===== config.mk =====
export PLATFORM = ihp-sg13g2
export DESIGN_NAME = uart_reg_control
export DESIGN_NICKNAME = d
export VERILOG_FILES = /design/src/rtl/uart_reg_control_pkg.sv /design/src/rtl/uart_ctrl_regfile.sv /design/src/rtl/uart_reg_control.sv
export SDC_FILE = /design/constraint.sdc
export NUM_CORES = 1
export LEC_CHECK = 0
export ABC_CLOCK_PERIOD_IN_PS = 3300
export BUFFER_PORTS_ARGS = -buffer_cell sg13g2_buf_2
export CAP_MARGIN = 40
export CORE_MARGIN = 20
export CORE_UTILIZATION = 40
export CTS_CLUSTER_DIAMETER = 60
export DETAILED_ROUTE_END_ITERATION = 8
export PLACE_DENSITY_LB_ADDON = 0.12
export SLEW_MARGIN = 10
export SYNTH_ARGS = -nofsm -noshare
export SYNTH_HDL_FRONTEND = slang
export SYNTH_HIERARCHICAL = 1
export SYNTH_SLANG_ARGS = --single-unit

===== constraint.sdc =====
create_clock -name ipClk -period 3.3 [get_ports ipClk]
set_input_delay 0.33 -clock ipClk [delete_from_list [all_inputs] [get_ports ipClk]]
set_output_delay 0.33 -clock ipClk [all_outputs]
set_load 0.02 [all_outputs]

===== src/rtl/uart_reg_control_pkg.sv =====
// uart_reg_control_pkg: packet beat type, controller states and constants for the register-access controller.
// Shared by uart_reg_control and uart_ctrl_regfile.
package uart_reg_control_pkg;

    typedef struct packed {
        logic [7:0] Destination;
        logic [7:0] Source;
        logic [7:0] Length;
        logic [7:0] Data;
        logic       SoP;
        logic       Valid;
    } UART_PACKET;

    typedef enum logic [1:0] {IDLE, COLLECT, REPLY} CTRL_STATE;

    localparam logic [7:0] CTRL_LEN_READ = 8'd1;

    function automatic UART_PACKET mk_reply(input logic [7:0] dst, input logic [7:0] src, input logic [7:0] data);
        mk_reply = '{Destination: dst, Source: src, Length: CTRL_LEN_READ, Data: data, SoP: 1'b1, Valid: 1'b1};
    endfunction

endpackage


===== src/rtl/uart_ctrl_regfile.sv =====
// uart_ctrl_regfile: NUM_REGS x 8-bit register bank with one write port, a combinational read port
// and the whole bank flattened onto o_regs (reg k on bits [8k+7:8k]).
module uart_ctrl_regfile
    import uart_reg_control_pkg::*;
#(
    parameter  int NUM_REGS = 16,
    localparam int AW       = $clog2(NUM_REGS)
) (
    input  logic                  i_clk,
    input  logic                  i_rst_n,
    input  logic                  i_wr_en,
    input  logic [AW-1:0]         i_wr_addr,
    input  logic [7:0]            i_wr_data,
    input  logic [AW-1:0]         i_rd_addr,
    output logic [7:0]            o_rd_data,
    output logic [NUM_REGS*8-1:0] o_regs
);

    logic [7:0] r_mem [NUM_REGS];

    always_ff @(posedge i_clk or negedge i_rst_n) begin
        if (!i_rst_n) begin
            for (int i = 0; i < NUM_REGS; i++) r_mem[i] <= '0;
        end else if (i_wr_en) begin
            r_mem[i_wr_addr] <= i_wr_data;
        end
    end

    assign o_rd_data = r_mem[i_rd_addr];

    for (genvar k = 0; k < NUM_REGS; k++) begin : g_flat
        assign o_regs[8*k +: 8] = r_mem[k];
    end

endmodule


===== src/rtl/uart_reg_control.sv =====
// uart_reg_control: decodes read/write packets addressed to NODE_ADDR, updates the register bank and
// returns a one-byte reply beat. Optional error counter enabled by UART_CTRL_ERR_COUNT_EN.
module uart_reg_control
    import uart_reg_control_pkg::*;
#(
    parameter logic [7:0] NODE_ADDR = 8'h7A,
    parameter int         NUM_REGS  = 16
) (
    input  logic                  ipClk,
    input  logic                  ipReset,
    input  UART_PACKET            ipRxStream,
    output UART_PACKET            opTxStream,
    input  logic                  ipTxReady,
    output logic [NUM_REGS*8-1:0] opRegs
`ifdef UART_CTRL_ERR_COUNT_EN
    ,
    output logic [7:0]            opErrCount
`endif
);

    localparam int AW = $clog2(NUM_REGS);

    CTRL_STATE     r_state, w_state_nx;
    logic [AW-1:0] r_addr, w_addr_nx;
    logic [7:0]    r_src, w_src_nx;
    logic [7:0]    r_len, w_len_nx;
    logic [7:0]    r_cnt, w_cnt_nx;
    UART_PACKET    r_tx, w_tx_nx;
    logic [7:0]    w_rd_data;
    logic          w_wr_en;
    logic          w_sop;
    logic          w_ours;
    logic          w_hdr_ok;

    assign w_sop    = ipRxStream.Valid && ipRxStream.SoP;
    assign w_ours   = ipRxStream.Destination == NODE_ADDR;
    assign w_hdr_ok = w_ours && ipRxStream.Length != 8'd0 && ipRxStream.Data < 8'(NUM_REGS);

    uart_ctrl_regfile #(.NUM_REGS(NUM_REGS)) u_regfile (
        .i_clk     (ipClk),
        .i_rst_n   (ipReset),
        .i_wr_en   (w_wr_en),
        .i_wr_addr (r_addr),
        .i_wr_data (ipRxStream.Data),
        .i_rd_addr (ipRxStream.Data[AW-1:0]),
        .o_rd_data (w_rd_data),
        .o_regs    (opRegs)
    );

    always_ff @(posedge ipClk or negedge ipReset) begin
        if (!ipReset) begin
            r_state <= IDLE;
            r_addr  <= '0;
            r_src   <= '0;
            r_len   <= '0;
            r_cnt   <= '0;
            r_tx    <= '0;
        end else begin
            r_state <= w_state_nx;
            r_addr  <= w_addr_nx;
            r_src   <= w_src_nx;
            r_len   <= w_len_nx;
            r_cnt   <= w_cnt_nx;
            r_tx    <= w_tx_nx;
        end
    end

    // A SoP seen outside REPLY is always decoded, so it overrides any burst in progress.
    always_comb begin
        w_state_nx = r_state;
        w_addr_nx  = r_addr;
        w_src_nx   = r_src;
        w_len_nx   = r_len;
        w_cnt_nx   = r_cnt;
        w_tx_nx    = r_tx;
        w_wr_en    = 1'b0;
        if (r_state == REPLY) begin
            if (ipTxReady) begin
                w_state_nx = IDLE;
                w_tx_nx    = '0;
            end
        end else begin
            if (r_state == COLLECT && ipRxStream.Valid && !ipRxStream.SoP) begin
                w_wr_en   = 1'b1;
                w_addr_nx = r_addr + 1'b1;
                w_cnt_nx  = r_cnt + 8'd1;
                if (w_cnt_nx == r_len) begin
                    w_state_nx = REPLY;
                    w_tx_nx    = mk_reply(r_src, NODE_ADDR, r_len - 8'd1);
                end
            end
            if (w_sop) begin
                w_state_nx = IDLE;
                if (w_hdr_ok) begin
                    w_addr_nx  = ipRxStream.Data[AW-1:0];
                    w_src_nx   = ipRxStream.Source;
                    w_len_nx   = ipRxStream.Length;
                    w_cnt_nx   = 8'd1;
                    w_state_nx = (ipRxStream.Length == CTRL_LEN_READ) ? REPLY : COLLECT;
                    if (ipRxStream.Length == CTRL_LEN_READ)
                        w_tx_nx = mk_reply(ipRxStream.Source, NODE_ADDR, w_rd_data);
                end
            end
        end
    end

    assign opTxStream = r_tx;

`ifdef UART_CTRL_ERR_COUNT_EN
    logic [7:0] r_err;
    logic [1:0] w_err_inc;
    logic [8:0] w_err_sum;

    // An aborting SoP that is itself undecodable costs two errors in the same cycle.
    assign w_err_inc = {1'b0, r_state == COLLECT && w_sop}
                     + {1'b0, r_state != REPLY && w_sop && w_ours && !w_hdr_ok}
                     + {1'b0, r_state == REPLY && w_sop};
    assign w_err_sum = {1'b0, r_err} + {7'd0, w_err_inc};

    always_ff @(posedge ipClk or negedge ipReset) begin
        if (!ipReset) r_err <= '0;
        else          r_err <= w_err_sum[8] ? 8'hFF : w_err_sum[7:0];
    end

    assign opErrCount = r_err;
`endif

endmodule


# Word-level counts from Yosys, hierarchy flattened
# Cells that the tools add are included.
[classes]
mux = 28
eq_ne = 6
n_bitwise = 3
n_lt_le_gt_ge = 4
addsub = 3
reduce_logical = 12
[ops]
columns = ["cell", "count"]
rows = [
  ["$mux W34", 7],
  ["$bwmux W128", 1],
  ["$mux W8", 6],
  ["$bmux W8 S4", 1],
  ["$demux W8 S4", 1],
  ["$mux W2", 7],
  ["$mux W4", 3],
  ["$ge A5 B5 Y1 const B", 2],
  ["$not A4 Y5", 2],
  ["$add A8 B1 Y8 const B", 1],
  ["$eq A8 B1 Y1 const B", 1],
  ["$eq A8 B7 Y1 const B", 1],
  ["$eq A8 B8 Y1", 1],
  ["$lt A8 B5 Y1 const B", 1],
  ["$reduce_bool A8 Y1", 1],
  ["$sub A8 B1 Y8 const B", 1],
  ["$logic_and A1 B1 Y1", 6],
  ["$reduce_and A3 Y1", 2],
  ["$reduce_bool A3 Y1", 2],
  ["$lt A5 B1 Y1 const B", 1],
  ["$add A4 B1 Y4 const B", 1],
  ["$eq A2 B1 Y1 const B", 1],
  ["$eq A2 B2 Y1 const B", 1],
  ["$mux W1", 2],
  ["other kinds (3)", 3],
]
[word_totals]
input_bits = 37
elab_cells = 83
reg_bits = 192

# Logic depth before layout (Yosys ltp)
# Gate-level depths: netlist (run 1).
[logic_depth]
word_depth = 8
ltp_mapped = 9
depth_no_buf = 7

# Cells and area by module
# The synthesis (run 1) kept the hierarchy.
[by_module_without_submodules]
columns = ["mod", "n_inst", "cells_per_inst", "seq_area_each_um2", "area_per_inst_um2"]
rows = [
  ["uart_ctrl_regfile", 1, 385, 6270.6, 10943.9],
  ["uart_reg_control", 1, 349, 3135.3, 6126.6],
]

# Worst setup path before layout (run 1)
# OpenSTA, ideal clock, no wires.
[synth_timing]
path_kind = "input to register"
from = "in ipRxStream[1] (netlist bit)"
to = "reg u_regfile.r_mem, in the netlist u_regfile/o_regs[48]"
path_stages = 8
arrival_ps = 1388
required_ps = 3177
path_slack_ps = 1788
path_buffers = 2
path_cell_list = "inv_1 > nand4_1 > inv_1 > buf_1 > nand3b_1 > nor2_1 > buf_8 > mux2_2"
[synth_between]
elab_chain_cells = 4
[synth_rtl]
columns = ["item", "line", "source"]
rows = [
  ["start: declaration", "uart_reg_control.sv:11", "input UART_PACKET ipRxStream,"],
  ["$logic_not A1 Y1", "uart_reg_control.sv:83", "if (r_state == COLLECT && ipRxStream.Valid && !ipRxStream.SoP) begin"],
  ["$logic_and A1 B1 Y1", "uart_reg_control.sv:83", ""],
  ["$mux W1", "uart_reg_control.sv:83", ""],
  ["$mux W1", "uart_reg_control.sv:77", "if (r_state == REPLY) begin"],
  ["via w_wr_en", "uart_reg_control.sv:30", "logic w_wr_en;"],
  ["end signal: indexed assignment", "uart_ctrl_regfile.sv:25", "r_mem[i_wr_addr] <= i_wr_data;"],
  ["end: declaration", "uart_ctrl_regfile.sv:19", "logic [7:0] r_mem [NUM_REGS];"],
]
# The timed path passes the listed nets, and every way through them passes these cells.
# A chain may end at the register's enable or synchronous reset.

# Final worst setup path (run 1)
[layout_timing]
from = "reg r_state[1]"
to = "reg u_regfile.r_mem, in the netlist u_regfile/o_regs[66]"
[layout_between]
elab_chain_cells = 5
[layout_rtl]
columns = ["item", "line", "source"]
rows = [
  ["start: declaration", "uart_reg_control.sv:23", "CTRL_STATE r_state, w_state_nx;"],
  ["start signal: assignment", "uart_reg_control.sv:59", "r_state <= w_state_nx;"],
  ["$eq A2 B1 Y1", "uart_reg_control.sv:83", ""],
  ["$logic_and A1 B1 Y1 (2 in series)", "uart_reg_control.sv:83", ""],
  ["$mux W1", "uart_reg_control.sv:83", ""],
  ["$mux W1 *", "uart_reg_control.sv:77", ""],
]
# Every way passes the cells marked *; elsewhere a longest branch is shown, timed or not.

==> impl_metrics.env, run 1 <==
export IMPL_clk_latency_ns=0.37
export IMPL_reg2reg_slack_ns=1.41
export IMPL_p_leak_nw=1460
export IMPL_post_route_min_period_ns=1.89
export IMPL_synthCells=734
export IMPL_combPwrFrac_pct=4.1
export IMPL_netlist_area_um2=17100
export IMPL_max_slew_margin_pct=66.4
export IMPL_max_stage_delay_ns=0.69
export IMPL_yosysWarnings=4
export IMPL_postCtsResizedCells=0
export IMPL_multi_input_area_um2=6660
export IMPL_rows=53
export IMPL_rsz0062_at_grt="false"
export IMPL_min_path_type="in -> reg"
export IMPL_violations="fanout limit"
export IMPL_grt_max_degree=17
export IMPL_seq_area_um2=9410
export IMPL_critPathRequiredTime_ns=3.55
export IMPL_numCtsBuffers=49
export IMPL_synthTopCellsByArea="dfrbpq_1 (55%), mux2_1 (12%), mux4_1 (7.1%)"
export IMPL_clk_pin_slew_ns=0.03
export IMPL_worstMarginPinSlew_ns=0.843
export IMPL_maxCapViolCount=0
export IMPL_clock_skew_final_ns=0.00543
export IMPL_synth_seq_area_share_pct=55.1
export IMPL_ctsHoldBuffers=0
export IMPL_min_period_over_period_pct=57.1
export IMPL_synth_ff_type="dfrbpq_1"
export IMPL_place_inst=950
export IMPL_crit_top_cell="inv_1"
export IMPL_cp_arrival_ns=2.13
export IMPL_die_w_um=247
export IMPL_crit_type="reg -> reg"
export IMPL_h_tree_depth=5
export IMPL_reg2reg_to="u_regfile/o_regs[66]"
export IMPL_grt_pass1_vias=7240
export IMPL_wl_per_cell_um=39.3
export IMPL_synthesis_nets=771
export IMPL_hold_path_cell_count=2
export IMPL_p_per_area_nw_per_um2=276
export IMPL_status="finished, violations left"
export IMPL_synth_area_per_cell_um2=23.3
export IMPL_r2r_cells=6
export IMPL_place_congestion=0.560
export IMPL_r2r_start="r_state[1]"
export IMPL_fp_coreArea_um2=41400
export IMPL_io_pins=199
export IMPL_start_util_pct=41.3
export IMPL_die_height_um=247
export IMPL_cts_setup_buffers=0
export IMPL_cp_start_kind="flop"
export IMPL_whs_endpoint="r_len[5]"
export IMPL_ys_seq_elements=192
export IMPL_n_tap_cell=0
export IMPL_nNetsFinal=1038
export IMPL_final_layout_size_suffix_gt1_share_pct=29.1
export IMPL_diodes=0
export IMPL_routed_wl_um=39300
export IMPL_ys_types=36
export IMPL_antenna_found_initial=0
export IMPL_synth_top_area_cell="dfrbpq_1"
export IMPL_power_mw=5.54
export IMPL_p_sw_share_pct=15.6
export IMPL_crit_fanout=8
export IMPL_clock_root_buffer="buf_8"
export IMPL_synth_top_area_share_pct=55.1
export IMPL_p_sw_mw=0.862
export IMPL_cts_tree="done"
export IMPL_grt_pass1_wl_um=58100
export IMPL_crit_slowest_cell="nor3_1"
export IMPL_vias=6528
export IMPL_ant_nets=0
export IMPL_fin_cells=999
export IMPL_track_usage_pct=8.53
export IMPL_fmax_mhz=530
export IMPL_via_per_inst=6.53
export IMPL_seq_power_share_pct=57.0
export IMPL_overflow=0
export IMPL_critPathCaptureType="flop"
export IMPL_port_buffers=198
export IMPL_hold_path_startpoint="ipRxStream[15]"
export IMPL_setup_viol_count_final=0
export IMPL_slew_violations=0
export IMPL_cts_buffer_depth=3
export IMPL_syn_to_final_growth_pct=17.6
export IMPL_clock_sinks=192
export IMPL_p_int_mw=4.67
export IMPL_dieArea_um2=60800
export IMPL_tns_ns=0
export IMPL_path_cells="inv_1 -> nand4_1 -> inv_1 -> nand2b_1 -> nor3_1 -> mux2_1"
export IMPL_drc=0
export IMPL_fillCellCount=2299
export IMPL_clkPwrFrac_pct=38.9
export IMPL_drtIter0Drc=209
export IMPL_drv_fanout=1
export IMPL_hold_violations=0
export IMPL_ir_worst_vdd_v=0.00326
export IMPL_first_pass_iters=4
export IMPL_dp_hpwl_um=31100
## how the worst max path moves through the flow
stage | slack [ns] | from | endpoint
after floorplan | 1.79 | ipRxStream[1] | u_regfile/o_regs[48]
after global placement | 1.18 | ipRxStream[1] | u_regfile/o_regs[69]
after global routing | 1.17 | r_state[1] | u_regfile/o_regs[64]
after CTS | 1.36 | r_state[1] | u_regfile/o_regs[66]
after detailed placement | 1.15 | ipRxStream[1] | u_regfile/o_regs[66]
final | 1.41 | r_state[1] | u_regfile/o_regs[66]
## layout by cell type (no fill, tap or decap)
cell | netlist | routed
buf_2 | 12 | 200
dfrbpq_1 | 192 | 192
mux2_1 | 117 | 117
buf_1 | 21 | 80
nand3_1 | 53 | 53
nand2_1 | 45 | 45
a22oi_1 | 33 | 33
buf_8 | 17 | 33
mux4_1 | 32 | 32
mux2_2 | 24 | 24
inv_1 | 21 | 21
nor2_1 | 20 | 20
nor2b_1 | 17 | 17
buf_16 | 1 | 16
o21ai_1 | 15 | 15
xor2_1 | 13 | 13
nand2b_1 | 12 | 12
a21oi_2 | 12 | 12
nor3_1 | 9 | 9
xnor2_1 | 9 | 9
nand3b_1 | 8 | 8
a21oi_1 | 7 | 7
nand4_1 | 6 | 6
and2_1 | 5 | 5
nor3_2 | 4 | 4
nor4_1 | 3 | 3
a21o_1 | 3 | 3
or4_1 | 2 | 2
and4_1 | 2 | 2
or2_1 | 2 | 2
nor4_2 | 1 | 1
nor2_2 | 1 | 1
and3_1 | 1 | 1
a221oi_1 | 1 | 1
## area by class of cell
cell class | count | area share, %
flip-flops and latches | 192 | 46.9
multi-input cells | 457 | 33.2
inverters | 21 | 0.569
repair buffers | 280 | 11.9
clock buffers | 49 | 7.49
## metal layers
metal | share of wire [%] | global-route usage, % | vias to the layer above | wire [µm]
Metal5 | 0 | 0 | - | 0
Metal3 | 47 | 14.4 | 45 | 18400
Metal4 | 0.96 | 0.0642 | 0 | 378
Metal1 | - | - | 3352 | -
Metal2 | 52 | 20.2 | 3131 | 20600
## registers in the layout (all words and copies together) (netlist names)
name,count
r_state,2
r_len,8
u_regfile/o_regs,128
r_addr,4
opTxStream,34
r_cnt,8
r_src,8
## power by group through the flow
stage | clock (mW) | sequential, mW | combinational, mW
3_5_place_dp | 0 | 3.18 | 0.227
5_1_grt | 2.27 | 3.15 | 0.249
3_3_place_gp | 0 | 3.18 | 0.227
2_1_floorplan | 0 | 3.18 | 0.133
4_1_cts | 2.17 | 3.15 | 0.228
6_report | 2.15 | 3.15 | 0.228
## cell usage after synthesis (13+ instances only)
cell / count
inv_1: 21
nand3_1: 53
mux2_1: 117
xor2_1: 13
dfrbpq_1: 192
o21ai_1: 15
mux2_2: 24
buf_1: 21
nor2b_1: 17
buf_8: 17
nand2_1: 45
mux4_1: 32
nor2_1: 20
a22oi_1: 33
## cell families after synthesis
| family | synth area share [%] |
|---|---|
| flip-flops | 55.1 |
| multiplexers | 22.4 |
| AND/OR/NAND/NOR | 10.1 |
| AO/OA/AOI/OAI | 4.60 |
| XOR/XNOR | 1.87 |
| buffers and inverters | 5.92 |
## worst max-delay path: cells and delay by family (launching register included)
kind,cells,cell delay [ns]
multiplexers,1,0.30
buffers and inverters,2,0.24
AND/OR/NAND/NOR,3,1.04
flip-flops,1,0.19
## through the flow
step | worst slack (ns) | hold WS [ns] | utilization (%) | area [µm²]
2_1_floorplan | 1.79 | 0.263 | - | 17100
3_3_place_gp | 1.18 | 0.265 | 44.9 | 18600
6_report | 1.41 | 0.161 | 48.5 | 20100
5_1_grt | 1.17 | 0.129 | 48.5 | 20100
4_1_cts | 1.36 | 0.136 | 48.5 | 20100
3_5_place_dp | 1.15 | 0.266 | 44.9 | 18600
Power figures use the tool's default switching activity.
==> run 2, diff against run 1 <==
ABC_AREA = 1   (was not set)
ABC_CLOCK_PERIOD_IN_PS = 1800   (was 3300)
clock period = 1.8 ns   (was 3.3 ns; I/O delays follow)
==> impl_metrics.env, run 2 <==
export IMPL_clock_skew_final_ns=0.0138
export IMPL_overflow=0
export IMPL_maxCapViolCount=0
export IMPL_first_pass_iters=4
export IMPL_critPathRequiredTime_ns=2.04
export IMPL_violations="fanout limit"
export IMPL_synth_seq_area_share_pct=52.7
export IMPL_worstMarginPinSlew_ns=0.370
export IMPL_synth_comb_area_leader="simple AND/OR/NAND/NOR gates"
export IMPL_hold_violations=0
export IMPL_crit_type="reg -> reg"
export IMPL_port_buffers=198
export IMPL_grt_pass1_vias=9466
export IMPL_die_height_um=251
export IMPL_dp_hpwl_um=37500
export IMPL_post_route_min_period_ns=1.71
export IMPL_synthTopCellsByArea="dfrbpq_1 (53%), nand2_1 (13%), o21ai_1 (7.7%)"
export IMPL_drc=0
export IMPL_clock_sinks=192
export IMPL_combPwrFrac_pct=4.0
export IMPL_hold_path_cell_count=3
export IMPL_p_sw_mw=1.62
export IMPL_routed_wl_um=47100
export IMPL_r2r_cells=13
export IMPL_crit_fanout=8
export IMPL_rows=55
export IMPL_synth_area_per_cell_um2=14.9
export IMPL_mostFrequentLayoutCells="nand2_1 (326), buf_2 (216), dfrbpq_1 (192)"
export IMPL_synthMuxAreaShare_pct=0
export IMPL_cp_start_kind="flop"
export IMPL_dieArea_um2=63100
export IMPL_reg2reg_slack_ns=0.09
export IMPL_timing_hold_ws_ns=0.0404
export IMPL_place_congestion=0.537
export IMPL_fp_coreArea_um2=43800
export IMPL_status="finished, violations left"
export IMPL_tns_ns=0
export IMPL_setup_viol_count_final=0
export IMPL_routed_top_layer="Metal4"
export IMPL_final_common_cell="nand2_1"
export IMPL_nNetsFinal=1600
export IMPL_via_per_inst=5.90
export IMPL_synth_most_common_cell="nand2_1"
export IMPL_cts_tree="done"
export IMPL_p_sw_share_pct=16.0
export IMPL_numCtsBuffers=49
export IMPL_wl_per_cell_um=30.1
export IMPL_antenna_found_initial=0
export IMPL_p_per_area_nw_per_um2=460
export IMPL_synth_common_cells="nand2_1 (327), dfrbpq_1 (192), o21ai_1 (151), nand3_1 (136), inv_1 (98)"
export IMPL_slew_violations=0
export IMPL_clkPwrFrac_pct=39.5
export IMPL_multi_input_area_um2=7140
export IMPL_synth_top_area_cell="dfrbpq_1"
export IMPL_synthCells=1200
export IMPL_clk_latency_ns=0.38
export IMPL_min_path_type="in -> reg"
export IMPL_ir_worst_vdd_v=0.00570
export IMPL_metal4_length_um=877
export IMPL_grt_pass1_wl_um=69400
export IMPL_start_util_pct=40.8
export IMPL_synth_ff_type="dfrbpq_1"
export IMPL_min_period_over_period_pct=95.0
export IMPL_ys_seq_elements=192
export IMPL_critPathCaptureType="flop"
export IMPL_fin_util_pct=50.1
export IMPL_netlist_area_um2=17900
export IMPL_syn_to_final_growth_pct=23.0
export IMPL_largest_register_ffs=128
export IMPL_n_tap_cell=0
export IMPL_whs_endpoint="u_regfile/o_regs[119]"
export IMPL_cts_buffer_depth=3
export IMPL_fmax_mhz=585
export IMPL_h_tree_depth=5
export IMPL_synth_xor_area_share_pct=0.732
export IMPL_yosysWarnings=4
export IMPL_hold_path_startpoint="ipRxStream[9]"
export IMPL_fillCellCount=2633
export IMPL_vias=9212
export IMPL_r2r_start="r_cnt[0]"
export IMPL_synth_top_area_share_pct=52.7
export IMPL_p_int_mw=8.47
export IMPL_drv_fanout=1
export IMPL_final_layout_size_suffix_gt1_share_pct=19.6
export IMPL_synth_simple_area_share_pct=29.1
export IMPL_drtIter0Drc=511
export IMPL_wl_metal2_um=24400
export IMPL_diodes=0
export IMPL_seq_power_share_pct=56.5
export IMPL_grt_max_degree=17
export IMPL_synthesis_nets=1237
export IMPL_ys_types=29
export IMPL_synth_compound_gate_area_share_pct=10.2
export IMPL_p_leak_nw=1480
export IMPL_clk_pin_slew_ns=0.03
export IMPL_die_w_um=251
export IMPL_clock_root_buffer="buf_8"
export IMPL_reg2reg_to="opTxStream[19]"
export IMPL_dr_wl_metal3_um=21800
export IMPL_cp_arrival_ns=1.95
export IMPL_max_slew_margin_pct=85.3
export IMPL_io_pins=199
export IMPL_ant_nets=0
export IMPL_seq_area_um2=9410
export IMPL_track_usage_pct=9.74
## run 2: stage by stage
step                power, mW  cells  worst slack [ns]  instance area (µm²)
global route             10.3   1561           -0.0162                22000
floorplan                5.93   1200             0.370                17900
CTS                      10.1   1552             0.120                21900
finish                   10.1   1561            0.0903                22000
detailed placement       6.14   1487            0.0899                20100
global placement         6.13   1487             0.135                20100
## run 2: worst max-delay path by stage
| stage | end | slack (ns) | cells past startpoint | start |
|---|---|---|---|---|
| after global placement | opTxStream[28] | 0.13 | 17 | ipRxStream[0] |
| after global routing | opTxStream[23] | -0.02 | 15 | r_cnt[0] |
| after detailed placement | opTxStream[28] | 0.09 | 14 | r_cnt[0] |
| after floorplan | opTxStream[0] | 0.37 | 13 | r_cnt[0] |
| after CTS | opTxStream[28] | 0.12 | 14 | r_cnt[0] |
| final | opTxStream[19] | 0.09 | 13 | r_cnt[0] |
## run 2: kinds of logic (layout without fill, tap and decap cells)
| logic type | Yosys count | count (layout) |
|---|---|---|
| compound gates | 195 | 195 |
| simple gates | 637 | 637 |
| flops | 192 | 192 |
| xor+xnor | 9 | 9 |
| buf+inv | 167 | 528 |
## run 2: layout make-up
cell class	instances	share of cell area, %
sequential	192	42.8
clock buffer	49	6.85
timing repair buffer	377	15.2
multi-input combinational	841	32.5
inverter	102	2.61
## run 2: what timing repair did
action / in CTS / in global routing
setup endpoints to repair: 0 / 30
hold buffers: 16 / 0
setup buffers: 0 / 9
hold endpoints to repair: 17 / 0
resized for setup: 0 / 4
## run 2: per-layer routing
metal / GRT usage (%) / vias up
Metal3: 16.2 / 131
Metal2: 23.4 / 4311
Metal5: 0 / -
Metal4: 0.104 / 0
Metal1: - / 4770
## run 2: critical path: stages (launching register included)
cell and delay, ns:
dfrbpq_1 0.24, nand4_1 0.21, nor2_2 0.13, nand3_1 0.12, buf_1 0.11, nand3_1 0.04
nand2_1 0.07, nor2_2 0.12, nand2_2 0.15, buf_1 0.11, nand2_2 0.04, nand2_2 0.05
buf_2 0.13, o21ai_1 0.06
## run 2: power by group through the flow
stage / logic, mW / clock network (mW) / registers [mW]
floorplan: 0.162 / 0 / 5.76
global placement: 0.379 / 0 / 5.76
detailed placement: 0.381 / 0 / 5.76
CTS: 0.404 / 4.02 / 5.70
global route: 0.442 / 4.19 / 5.70
finish: 0.401 / 3.99 / 5.70
==> run 3, diff against run 2 <==
CORE_ASPECT_RATIO = 1.75   (was not set)
==> impl_metrics.env, run 3 (synthesized netlist as in run 2, its figures left out) <==
export IMPL_port_buffers=198
export IMPL_fin_cells=1557
export IMPL_place_congestion=0.525
export IMPL_setup_viol_count_final=0
export IMPL_diodes=0
export IMPL_crit_fanout=8
export IMPL_path_cells="nand3_1 -> buf_1 -> nand3_1 -> nand2_1 -> nor2_1 -> nand2_1 -> nor2_1 -> nand2_1 -> nor2_2 -> nand2_2 -> nand2_2 -> nand2_2 -> buf_1 -> o21ai_1"
export IMPL_first_pass_iters=5
export IMPL_r2r_cells=14
export IMPL_h_tree_depth=5
export IMPL_fin_util_pct=49.9
export IMPL_largest_register_ffs=128
export IMPL_die_w_um=200
export IMPL_io_pins=199
export IMPL_mostFrequentLayoutCells="nand2_1 (327), buf_2 (225), dfrbpq_1 (192)"
export IMPL_worstMarginPinSlew_ns=0.384
export IMPL_vias=9338
export IMPL_r2r_start="r_cnt[0]"
export IMPL_slew_violations=0
export IMPL_overflow=0
export IMPL_use_metal4_pct=0.116
export IMPL_fillCellCount=2691
export IMPL_cp_start_kind="flop"
export IMPL_drtIter0Drc=543
export IMPL_p_per_area_nw_per_um2=459
export IMPL_dieArea_um2=63800
export IMPL_grt_pass1_vias=8955
export IMPL_ir_worst_vdd_v=0.0148
export IMPL_track_usage_pct=9.91
export IMPL_hold_violations=0
export IMPL_clk_pin_slew_ns=0.03
export IMPL_final_layout_size_suffix_gt1_share_pct=20.4
export IMPL_cp_arrival_ns=1.89
export IMPL_max_slew_margin_pct=84.7
export IMPL_nNetsFinal=1596
export IMPL_critPathRequiredTime_ns=2.05
export IMPL_syn_to_final_growth_pct=23.0
export IMPL_critPathCaptureType="flop"
export IMPL_clock_skew_final_ns=0.0134
export IMPL_grt_use_metal2_pct=26.0
export IMPL_routed_wl_um=47700
export IMPL_rows=73
export IMPL_metal3_usage_pct=14.6
export IMPL_place_inst=1486
export IMPL_clock_root_buffer="buf_8"
export IMPL_crit_slowest_cell="dfrbpq_1"
export IMPL_maxCapViolCount=0
export IMPL_min_path_type="in -> reg"
export IMPL_die_height_um=319
export IMPL_drc=0
export IMPL_status="finished, violations left"
export IMPL_p_leak_nw=1480
export IMPL_final_setup_worst_slack_ns=0.161
export IMPL_cts_tree="done"
export IMPL_cts_buffer_depth=3
export IMPL_place_ws_ns=0.0969
export IMPL_antenna_found_initial=0
export IMPL_clk_latency_ns=0.39
export IMPL_n_tap_cell=0
export IMPL_critPathCapture="opTxStream[1]"
export IMPL_startpoint="r_cnt[0]"
export IMPL_fmax_mhz=610
export IMPL_start_util_pct=40.6
export IMPL_multi_input_area_um2=7140
export IMPL_reg2reg_to="opTxStream[1]"
export IMPL_fp_coreArea_um2=44000
export IMPL_via_per_inst=6.00
export IMPL_final_common_cell="nand2_1"
export IMPL_seq_area_um2=9410
export IMPL_wl_per_cell_um=30.6
export IMPL_post_route_min_period_ns=1.64
export IMPL_crit_type="reg -> reg"
export IMPL_min_period_over_period_pct=91.1
export IMPL_reg2reg_slack_ns=0.16
export IMPL_violations="fanout limit"
export IMPL_numCtsBuffers=49
export IMPL_max_stage_delay_ns=0.25
export IMPL_grt_max_degree=17
export IMPL_tns_ns=0
export IMPL_ant_nets=0
export IMPL_clock_sinks=192
export IMPL_grt_pass1_wl_um=68500
export IMPL_grt_busiest_layer="Metal2"
export IMPL_drv_fanout=1
export IMPL_dp_hpwl_um=38700
## run 3: cell types whose count changed in the layout (fill, tap and decap cells not counted), sizes merged
cell,previous run,this run
dlygate4sd3,16,17
buf,410,405
## run 3: worst min path at each step
stage                               from              endpoint  slack, ns  depth (start not counted)
after floorplan                 r_src[0]              r_src[0]       0.27                          2
after global placement    opTxStream[11]        opTxStream[11]       0.27                          1
after detailed placement  opTxStream[13]        opTxStream[13]       0.27                          1
after CTS                  ipRxStream[3]             r_addr[1]       0.01                          3
after global routing       ipRxStream[9]  u_regfile/o_regs[55]       0.02                          3
final                      ipRxStream[3]             r_addr[1]       0.04                          3
## run 3: worst max-delay path, delay by kind of cell, from the launching register on
family | cells | cell delay, ns
AO/OA/AOI/OAI | 1 | 0.06
buffers and inverters | 2 | 0.27
flip-flops | 1 | 0.25
AND/OR/NAND/NOR | 11 | 0.93
## run 3: what timing repair did
item | in CTS | in global routing
hold endpoints to repair | 18 | 0
resized for setup | 0 | 4
setup buffers | 0 | 5
setup endpoints to repair | 0 | 29
hold buffers | 17 | 0
## run 3: layer usage
layer / up-vias / routed length, µm
Metal5: - / 0
Metal4: 0 / 2290
Metal3: 255 / 19900
Metal2: 4322 / 25500
Metal1: 4761 / -
## run 3: cell type report
type	count	area share (%)
clock buffers	49	6.85
inverters	102	2.61
multi-input cells	841	32.5
flip-flops and latches	192	42.8
repair buffers	373	15.2
## run 3: through the flow
step	hold slack, ns	power, mW	instance area (µm²)
global placement	0.266	6.14	20100
finish	0.0353	10.1	22000
global route	0.0153	10.3	22000
floorplan	0.268	5.93	17900
detailed placement	0.268	6.14	20100
CTS	0.0126	10.1	21900
## run 3: power breakdown
| part | internal (mW) | switching (mW) |
|---|---|---|
| clock | 2.64 | 1.32 |
| sequential | 5.70 | 0.00437 |
| combinational | 0.138 | 0.266 |
| total | 8.48 | 1.59 |
